===== config.mk =====
export PLATFORM = ihp-sg13g2
export DESIGN_NAME = reg_nb_univ
export DESIGN_NICKNAME = d
export VERILOG_FILES = /design/src/rtl/reg_univ_pkg.sv /design/src/rtl/reg_univ_next.sv /design/src/rtl/reg_nb_univ.sv
export SDC_FILE = /design/constraint.sdc
export NUM_CORES = 1
export LEC_CHECK = 0
export ABC_AREA = 1
export BUFFER_PORTS_ARGS = -buffer_cell sg13g2_buf_2
export CELL_PAD_IN_SITES_DETAIL_PLACEMENT = 1
export CELL_PAD_IN_SITES_GLOBAL_PLACEMENT = 1
export CORE_AREA = 18 18 81 84
export CTS_CLUSTER_SIZE = 8
export DETAILED_ROUTE_END_ITERATION = 10
export DIE_AREA = 0 0 99 102
export GPL_ROUTABILITY_DRIVEN = 0
export PLACE_DENSITY = 0.82
export SLEW_MARGIN = 20
export SYNTH_ARGS = -nofsm -noshare
export SYNTH_HDL_FRONTEND = slang
export SYNTH_SLANG_ARGS = --single-unit

===== constraint.sdc =====
create_clock -name clk -period 0.9 [get_ports clk]
set_input_delay 0.045 -clock clk [delete_from_list [all_inputs] [get_ports clk]]
set_output_delay 0.045 -clock clk [all_outputs]
set_load 0.1 [all_outputs]

===== src/rtl/reg_univ_pkg.sv =====
// rtl/reg_univ_pkg.sv - mode encoding for the universal register; count modes gated by REG_UNIV_CNT_EN
package reg_univ_pkg;

  localparam int MODE_W = 3;

  typedef enum logic [MODE_W-1:0] {
    MODE_HOLD   = 3'b000,
    MODE_LOAD   = 3'b001,
    MODE_SHL    = 3'b010,
    MODE_SHR    = 3'b011,
    MODE_ROL    = 3'b100,
    MODE_ROR    = 3'b101,
    MODE_CNT_UP = 3'b110,
    MODE_CNT_DN = 3'b111
  } mode_e;

  // Shift and rotate are the only modes that move a bit out through sout.
  function automatic logic is_shift_mode(input logic [MODE_W-1:0] mode);
    return (mode == MODE_SHL) || (mode == MODE_SHR) ||
           (mode == MODE_ROL) || (mode == MODE_ROR);
  endfunction

endpackage


===== src/rtl/reg_univ_next.sv =====
// rtl/reg_univ_next.sv - combinational next-value, outgoing-bit and wrap selection
// Count datapath exists only when REG_UNIV_CNT_EN is defined.
module reg_univ_next
  import reg_univ_pkg::*;
#(
  parameter int n = 8
) (
  input  logic [n-1:0]      data_out,
  input  logic [n-1:0]      data_in,
  input  logic              sin,
  input  logic [MODE_W-1:0] mode,
  output logic [n-1:0]      next_val,
  output logic              out_bit,
  output logic              wrap
);

  logic [n-1:0] fill_lo;
  logic [n-1:0] fill_hi;

  always_comb begin
    fill_lo  = '0;
    fill_hi  = '0;
    next_val = data_out;
    out_bit  = 1'b0;
    wrap     = 1'b0;
    case (mode_e'(mode))
      MODE_LOAD: next_val = data_in;
      MODE_SHL: begin
        fill_lo[0] = sin;
        next_val   = (data_out << 1) | fill_lo;
        out_bit    = data_out[n-1];
      end
      MODE_SHR: begin
        fill_hi[0] = sin;
        next_val   = (data_out >> 1) | (fill_hi << (n - 1));
        out_bit    = data_out[0];
      end
      // Shift/OR form keeps n=1 legal: no part-select below bit 0.
      MODE_ROL: begin
        fill_lo[0] = data_out[n-1];
        next_val   = (data_out << 1) | fill_lo;
        out_bit    = data_out[n-1];
      end
      MODE_ROR: begin
        fill_hi[0] = data_out[0];
        next_val   = (data_out >> 1) | (fill_hi << (n - 1));
        out_bit    = data_out[0];
      end
`ifdef REG_UNIV_CNT_EN
      MODE_CNT_UP: begin
        next_val = data_out + n'(1);
        wrap     = &data_out;
      end
      MODE_CNT_DN: begin
        next_val = data_out - n'(1);
        wrap     = ~|data_out;
      end
`endif
      default: next_val = data_out;
    endcase
  end

endmodule


===== src/rtl/reg_nb_univ.sv =====
// rtl/reg_nb_univ.sv - n-bit universal register: load, shift, rotate, optional count (REG_UNIV_CNT_EN)
module reg_nb_univ
  import reg_univ_pkg::*;
#(
  parameter int         n       = 8,
  parameter logic [n-1:0] RST_VAL = '0
) (
  input  logic              clk,
  input  logic              clr,
  input  logic              en,
  input  logic [MODE_W-1:0] mode,
  input  logic [n-1:0]      data_in,
  input  logic              sin,
  output logic [n-1:0]      data_out,
  output logic              sout,
  output logic              co,
  output logic              tc
);

  logic [n-1:0] data_q, data_d;
  logic         sout_q, sout_d;
  logic         co_q, co_d;
  logic [n-1:0] next_val;
  logic         out_bit;
  logic         wrap;

  reg_univ_next #(.n(n)) u_next (
    .data_out (data_q),
    .data_in  (data_in),
    .sin      (sin),
    .mode     (mode),
    .next_val (next_val),
    .out_bit  (out_bit),
    .wrap     (wrap)
  );

  // co is a one-edge pulse, so it defaults low rather than holding.
  always_comb begin
    data_d = data_q;
    sout_d = sout_q;
    co_d   = 1'b0;
    if (en) begin
      data_d = next_val;
      co_d   = wrap;
      if (is_shift_mode(mode)) begin
        sout_d = out_bit;
      end
    end
  end

  always_ff @(posedge clk) begin
    if (clr) begin
      data_q <= RST_VAL;
      sout_q <= 1'b0;
      co_q   <= 1'b0;
    end else begin
      data_q <= data_d;
      sout_q <= sout_d;
      co_q   <= co_d;
    end
  end

`ifdef REG_UNIV_CNT_EN
  assign tc = ((mode == MODE_CNT_UP) && (&data_q)) ||
              ((mode == MODE_CNT_DN) && (~|data_q));
`else
  assign tc = 1'b0;
`endif

  assign data_out = data_q;
  assign sout     = sout_q;
  assign co       = co_q;

endmodule


==> flow_summary.ini, run 1 <==
[cells_and_area]
diodes = 0
nets = 170
fin_area_sq_um = 1630
final_layout_size_suffix_gt1_share_pct = 20.8
mostFrequentLayoutCell = nand2_1
fill_cells = 328
final_cell_mix = nand2_1, buf_2, nor2_1
synthToLayoutAreaGrowth_pct = 26.0

[synthesis]
syn_area_sq_um = 1290
synth_seq_cells = 9
ys_warn_count = 1
synth.area.top_cells = dfrbpq_1, nand2_1, nor2_1
yosys.area.top_type = dfrbpq_1
synthCells = 114
synth-seq-area-share_pct = 34.2
synth_top_area_share_pct = 34.2
syn_avg_cell_area_sq_um = 11.3
yosysUniqueCellTypes = 17

[timing]
slew_headroom_pct = 89.0
hold_viol = 0
tns_ns = 0
rsz0062_at_grt = false
hold_ws_ns = 0.127
drv_slew = 0
setup_viol = 0
period_needed_ns = 0.755
fin_skew_ns = 0.00493
clock.fmax_mhz = 1320
worst_pin_slew_ns = 0.275
final.period_utilization_pct = 83.9
drv_fanout = 0

[setup_path]
worstReg2RegEnd = data_out[7]
critPathLaunch = data_out[0]
r2r_setup_slack_ns = 0.14
r2r_start = data_out[0]
arrival_ns = 0.81
crit_required_ns = 0.96
critPathCaptureType = flop
start_kind = flop
path_max_fanout = 3
critPathKind = reg -> reg
r2r_cells = 8

[clocking]
cts-resized-gates = 0
htreeDepth = 1
cts_hold_buf = 0
path_clk_slew_ns = 0.07
postCtsSetupBuffers = 0
cts_root_buf = buf_2
cts_num_sinks = 9
clk_latency_ns = 0.17
numCtsBuffers = 3
clockBufferDepth = 2
cts_tree = built

[detailed_routing]
drt-vias-per-instance = 5.18
drtIter0Drc = 63
drcViolationCount = 0
wl_per_cell_um = 22.2
finalWirelength_um = 3410
ant_nets = 0
first_pass_iters = 4
vias = 797

[power_and_ir_drop]
p_seq_share_pct = 53.4
p_clk_share_pct = 15.1
intPower_w = 0.000752
vdd_drop_max_uv = 4200
switchingPower_w = 0.000380
switching_share_pct = 33.6
pwr-share-comb_pct = 31.6
p_per_area_nw_per_um2 = 696
p_leak_nw = 137
power_w = 0.00113

[placement]
placed_area_sq_um = 1590
port_buffers = 23
dpl.hpwl_um = 2810

[hold_path]
hold_depth = 3
worstHoldEndpoint = sout
hp-class = in -> reg
hp-start = en

[floorplanning]
well_tap_count = 0
start_util_pct = 32.2
core_sq_um = 4010
ios = 26
die_area_sq_um = 10100
die_x_um = 99
rows = 17
die_height_um = 102

[global_route]
grt_usage_pct = 4.95
grt_pass1_vias = 846
grt_max_degree = 9
grt_overflow_total = 0
grt_pass1_wl_um = 5440
antenna_found_initial = 0

[job]
cap_violations = 0

[outcome]
status = completed
stage by stage:
stage / utilization, % / setup WS, ns / cells
after floorplan: - / 0.00844 / 123
after global placement: 39.7 / 0.0239 / 150
after detailed placement: 39.7 / -0.0117 / 150
after CTS: 40.5 / 0.139 / 154
after global routing: 40.5 / 0.0866 / 154
final: 40.5 / 0.145 / 154
power by group through the flow:
| stage | clock, W | sequential (W) | combinational, W |
|---|---|---|---|
| finish | 0.000170 | 0.000604 | 0.000357 |
| global route | 0.000197 | 0.000607 | 0.000388 |
| CTS | 0.000177 | 0.000605 | 0.000360 |
| detailed placement | 0 | 0.000615 | 0.000358 |
| global placement | 0 | 0.000612 | 0.000349 |
| floorplan | 0 | 0.000730 | 0.000144 |
how the worst max path moves through the flow:
| stage | depth (start not counted) | end | slack, ns |
|---|---|---|---|
| 4_1_cts | 8 | data_out[7] | 0.14 |
| 5_1_grt | 7 | data_out[2] | 0.09 |
| 3_3_place_gp | 7 | data_out[3] | 0.02 |
| 6_report | 8 | data_out[7] | 0.14 |
| 3_5_place_dp | 7 | data_out[3] | -0.01 |
| 2_1_floorplan | 4 | data_out[0] | 0.008 |
Yosys cell counts (all sizes together):
master   n
tiehi    1
nor2    17
nand3b   6
nor2b    2
inv      7
nand3    4
buf      4
xnor2    1
o21ai    1
tielo    1
nand2   52
nand4    7
and2     1
dfrbpq   9
a21oi    1
cell type report:
class,instances,area [sq um],share of cell area (%)
multi-input combinational,92,764,47.0
sequential,9,445,27.3
timing repair buffer,31,267,16.4
tie,11,79.8,4.91
inverter,7,38.1,2.34
clock buffer,3,27.2,1.67
clock inverter,1,5.44,0.335
critical path, stage by stage (launching register included):
cell and delay [ns]:
dfrbpq_2 0.20, inv_1 0.04, nand2_1 0.08, nand2_1 0.06, nand2_1 0.07, nand2_1 0.04, nand2_1 0.05, nor2_1 0.06
nor2_1 0.04
state kept, by name, summed over array words and instances (netlist names):
register	cells
data_out	8
sout	1
cell families after synthesis:
logic type / synth area share, %
other: 1.13
xor gates and xnor gates: 1.13
buffers and inverters: 5.49
AOI/OAI and AO/OA: 1.41
DFF: 34.2
and+or+nand+nor: 56.7
layer usage:
layer	vias up	wire, um	global-route usage (%)
Metal4	0	171	0
Metal3	31	1440	7.54
Metal2	333	1800	12.8
Metal1	433	-	-
Metal5	-	0	0
(Power assumes the default switching activity.)
==> run 2: changes to the inputs <==
clock period = 0.8 ns   (was 0.9 ns; I/O delays follow)
==> run 2 against run 1 <==
  * First-iteration DRC count up 37%
  * Worst hold slack improved by 0.016 ns
  * Wire length fell by 7.0%
  * Total power grew 12%
  * Register-to-register slack got worse by 0.07 ns
  * Utilization increased by 0.54 points
  * Flip-flop and latch count stayed put
  * Combinational power rose by 12%
  * Sequential power rose by 14%
  * Non-clock buffer count increased by 1
  * Global-route usage down 0.17 points
==> flow_summary.ini, run 2 (same netlist as run 1, synthesis figures left out) <==
[power_and_ir_drop]
p_per_area_nw_per_um2 = 772
p_leak_nw = 136
vdd_drop_max_uv = 4180
power_w = 0.00127

[job]
cap_violations = 0

[clocking]
cts_hold_buf = 0
cts_num_sinks = 9
postCtsSetupBuffers = 0
cts-resized-gates = 0
htreeDepth = 1
numCtsBuffers = 3
cts_root_buf = buf_2
path_clk_slew_ns = 0.06
cts_tree = built
clockBufferDepth = 2
clk_latency_ns = 0.16

[setup_path]
critPathKind = reg -> reg
critPathCaptureType = flop
start_kind = flop
crit_required_ns = 0.86
path_max_fanout = 3
critPathMostFrequentCell = nand2_1
arrival_ns = 0.78
critPathMaxStageDelay_ns = 0.21
crit_chain = inv_1, nand2_1, nand2_1, nand2_1, nand2_1, nand2_1, nor2_1, nor2_1
crit_slowest_cell = dfrbpq_2

[global_route]
use_metal4_pct = 0
antenna_found_initial = 0
grt_usage_pct = 4.79
grt_pass1_vias = 840
grt_overflow_total = 0
metal2_usage_pct = 12.6
grt_pass1_wl_um = 5220
grtUsagemetal3_pct = 7.13
grt_max_degree = 9
busiest_layer = Metal2

[hold_path]
hp-class = in -> reg

[floorplanning]
rows = 17
start_util_pct = 32.2
core_sq_um = 4010
die_height_um = 102
well_tap_count = 0
ios = 26
die_area_sq_um = 10100
die_x_um = 99

[timing]
fin_ws_ns = 0.0740
rsz0062_at_grt = false
worst_pin_slew_ns = 0.238
drv_fanout = 0
period_needed_ns = 0.726
hold_viol = 0
fin_skew_ns = 0.00111
slew_headroom_pct = 90.5
final.period_utilization_pct = 90.7
clock.fmax_mhz = 1380
drv_slew = 0
setup_viol = 0

[detailed_routing]
drtIter0Drc = 86
wl_per_cell_um = 20.5
ant_nets = 0
vias = 779
drcViolationCount = 0
first_pass_iters = 4
drt-vias-per-instance = 5.03
finalWirelength_um = 3170

[cells_and_area]
final_cell_mix = nand2_1, buf_2, nor2_1
mostFrequentLayoutCell = nand2_1
nets = 171
synthToLayoutAreaGrowth_pct = 27.7
largest_register_ffs = 8
final_layout_size_suffix_gt1_share_pct = 25.8
fin_area_sq_um = 1650
diodes = 0

[placement]
dpl.hpwl_um = 2650
port_buffers = 23
post-place-ws_ns = -0.0342
placed_area_sq_um = 1610

[outcome]
status = completed
-- run 2: cell types whose count changed in the layout (fill, tap and decap cells not counted), sizes merged --
cell and delta:
buf +1
-- run 2: routing by layer --
layer	wire length [um]	up-vias
Metal5	0	-
Metal4	63	0
Metal3	1400	8
Metal2	1710	336
Metal1	-	435
-- run 2: final timing paths --
| path | endpoint | depth (start not counted) | startpoint | slack (ns) |
|---|---|---|---|---|
| hold reg to reg | sout | 2 | sout | 0.29 |
| hold / removal | data_out[0] | 5 | data_in[0] | 0.14 |
| setup / recovery | data_out[0] | 8 | data_out[7] | 0.07 |
| setup reg to reg | data_out[0] | 8 | data_out[7] | 0.07 |
-- run 2: layout make-up --
class | count | area (sq um)
Tie cell | 11 | 79.8
Inverter | 7 | 38.1
Sequential cell | 9 | 455
Timing Repair Buffer | 32 | 278
Clock inverter | 1 | 5.44
Fill cell | 331 | 2360
Clock buffer | 3 | 27.2
Multi-Input combinational cell | 92 | 764
-- run 2: per-stage QoR --
step	setup TNS, ns	hold WS, ns	instances	util [%]
finish	0	0.143	155	41.1
global route	0	0.139	155	41.1
CTS	0	0.135	155	41.1
detailed placement	-0.186	0.278	151	40.3
global placement	-0.130	0.277	151	40.3
floorplan	0	0.226	123	-
-- run 2: where the power goes --
part           switching (W)  internal (W)
Sequential         0.0000220      0.000665
Combinational       0.000287      0.000113
Clock               0.000107     0.0000785
-- run 2: critical path: cells and delay by family, from the launching register on --
family / cells / cell delay [ns]
buffers and inverters: 1 / 0.05
flip-flops: 1 / 0.21
AND/OR/NAND/NOR: 7 / 0.36
==> run 3: changes to the inputs <==
ABC_AREA = unset   (was 1)
PLACE_DENSITY = 0.74   (was 0.82)
==> run 3 against run 2 <==
  * Wire length is 13% lower
  * Global-route usage down 0.68 points
  * Register-to-register slack hardly changed
  * Clock skew about the same
  * Synthesized cell count shrank 34%
  * Sequential share of layout area is 2.5 points higher
  * Sequential power decreased by 3.3%
  * Largest cell class unchanged
  * Largest power group unchanged
  * Highest routed layer unchanged
==> flow_summary.ini, run 3 <==
[power_and_ir_drop]
p_leak_nw = 150
p_clk_share_pct = 15.6
vdd_drop_max_uv = 6060
intPower_w = 0.000844
switchingPower_w = 0.000325
pwr-share-comb_pct = 27.6
switching_share_pct = 27.8
p_seq_share_pct = 56.8
p_per_area_nw_per_um2 = 774

[timing]
hold_viol = 0
final.period_utilization_pct = 89.2
period_needed_ns = 0.713
fin_skew_ns = 0.00112
drv_slew = 0
setup_viol = 0
worst_pin_slew_ns = 0.218
rsz0062_at_grt = false
clock.fmax_mhz = 1400
hold_ws_ns = 0.0407
tns_ns = 0
drv_fanout = 0
slew_headroom_pct = 91.3

[global_route]
grt_pass1_vias = 686
grt_pass1_wl_um = 4460
grt_usage_pct = 4.11
antenna_found_initial = 0
grt_overflow_total = 0
grt_max_degree = 9

[setup_path]
arrival_ns = 0.73
path_max_fanout = 4
critPathCaptureType = flop
critPathLaunch = data_out[0]
critPathKind = reg -> reg
crit_required_ns = 0.82
start_kind = flop
r2r_start = data_out[0]

[detailed_routing]
vias = 580
drcViolationCount = 0
finalWirelength_um = 2770
drt-vias-per-instance = 5.09
drtIter0Drc = 45
ant_nets = 0
first_pass_iters = 4
wl_per_cell_um = 24.3

[synthesis]
yosys.area.top_type = dfrbpq_1
synth_top_area_share_pct = 37.7
synth_common_cells = mux2_1, nand2_1, a21oi_1, dfrbpq_1, inv_1
synth_seq_cells = 9
synth_most_common_cell = mux2_1
synthCells = 75
ys_warn_count = 1
synth.area.top_cells = dfrbpq_1, mux2_1, a21oi_1
yosysUniqueCellTypes = 23
syn_avg_cell_area_sq_um = 15.6
synth_ff_type = dfrbpq_1
syn_area_sq_um = 1170
synth-seq-area-share_pct = 37.7

[clocking]
postCtsSetupBuffers = 0
path_clk_slew_ns = 0.06
clk_latency_ns = 0.16
numCtsBuffers = 3
cts-resized-gates = 0
cts_hold_buf = 0
htreeDepth = 1
cts_root_buf = buf_2
clockBufferDepth = 2
cts_tree = built
cts_num_sinks = 9

[cells_and_area]
synthToLayoutAreaGrowth_pct = 29.2
diodes = 0
largest_register_ffs = 8
final_cell_mix = buf_2, mux2_1, nand2_1
fill_cells = 314
final_core_util_pct = 37.6
mostFrequentLayoutCell = buf_2
final_layout_size_suffix_gt1_share_pct = 36.8
fin_area_sq_um = 1510
nets = 130

[floorplanning]
die_x_um = 99
rows = 17
well_tap_count = 0
start_util_pct = 29.1
ios = 26
die_area_sq_um = 10100
core_sq_um = 4010
die_height_um = 102

[placement]
port_buffers = 23
dpl.hpwl_um = 2280
placed_area_sq_um = 1480

[outcome]
status = completed

[job]
cap_violations = 0

[hold_path]
hp-class = in -> reg
hp-start = clr
==> run 3: routing by layer <==
metal | routed length (um) | GRT usage [%] | vias to the layer above
Metal5 | 0 | 0 | -
Metal4 | 4 | 0 | 0
Metal3 | 1210 | 6.65 | 2
Metal2 | 1550 | 10.1 | 250
Metal1 | - | - | 328
==> run 3: area by class of cell <==
cell class | count | area, sq um | area share [%]
clock buffers | 3 | 27.2 | 1.80
clock inverters | 1 | 5.44 | 0.361
repair buffers | 32 | 288 | 19.1
inverters | 5 | 27.2 | 1.80
tie cells | 11 | 79.8 | 5.29
multi-input cells | 53 | 626 | 41.5
flip-flops and latches | 9 | 455 | 30.2
==> run 3: path summary, 6_finish.rpt <==
check	end	slack, ns	depth (start not counted)
setup / recovery	data_out[7]	0.09	3
hold reg to reg	sout	0.32	2
setup reg to reg	data_out[7]	0.09	3
hold / removal	data_out[6]	0.04	2
==> run 3: logic make-up after synthesis <==
logic type | after synthesis | share of synthesized area, %
AND/OR/NAND/NOR | 24 | 18.9
multiplexers | 13 | 20.2
buffers and inverters | 11 | 7.45
other | 2 | 1.24
XOR/XNOR | 1 | 1.24
AO/OA/AOI/OAI | 15 | 13.2
flip-flops | 9 | 37.7
==> run 3: stage by stage <==
step / power, W / cells / setup WS [ns]
floorplan: 0.000914 / 84 / -0.0162
global placement: 0.000990 / 110 / 0.000984
detailed placement: 0.000996 / 110 / -0.0187
CTS: 0.00118 / 114 / 0.0851
global route: 0.00122 / 114 / 0.00355
finish: 0.00117 / 114 / 0.0868
==> run 3: critical path, stage by stage (launching register included) <==
cell,delay [ns]
dfrbpq_2,0.23
a22oi_1,0.08
a21o_1,0.13
a221oi_1,0.14
==> run 3: power by group through the flow <==
stage / combinational, W / sequential (W) / clock [W]
after floorplan: 0.000150 / 0.000763 / 0
after global placement: 0.000315 / 0.000674 / 0
after detailed placement: 0.000321 / 0.000675 / 0
after CTS: 0.000323 / 0.000664 / 0.000192
after global routing: 0.000344 / 0.000666 / 0.000211
final: 0.000322 / 0.000664 / 0.000182
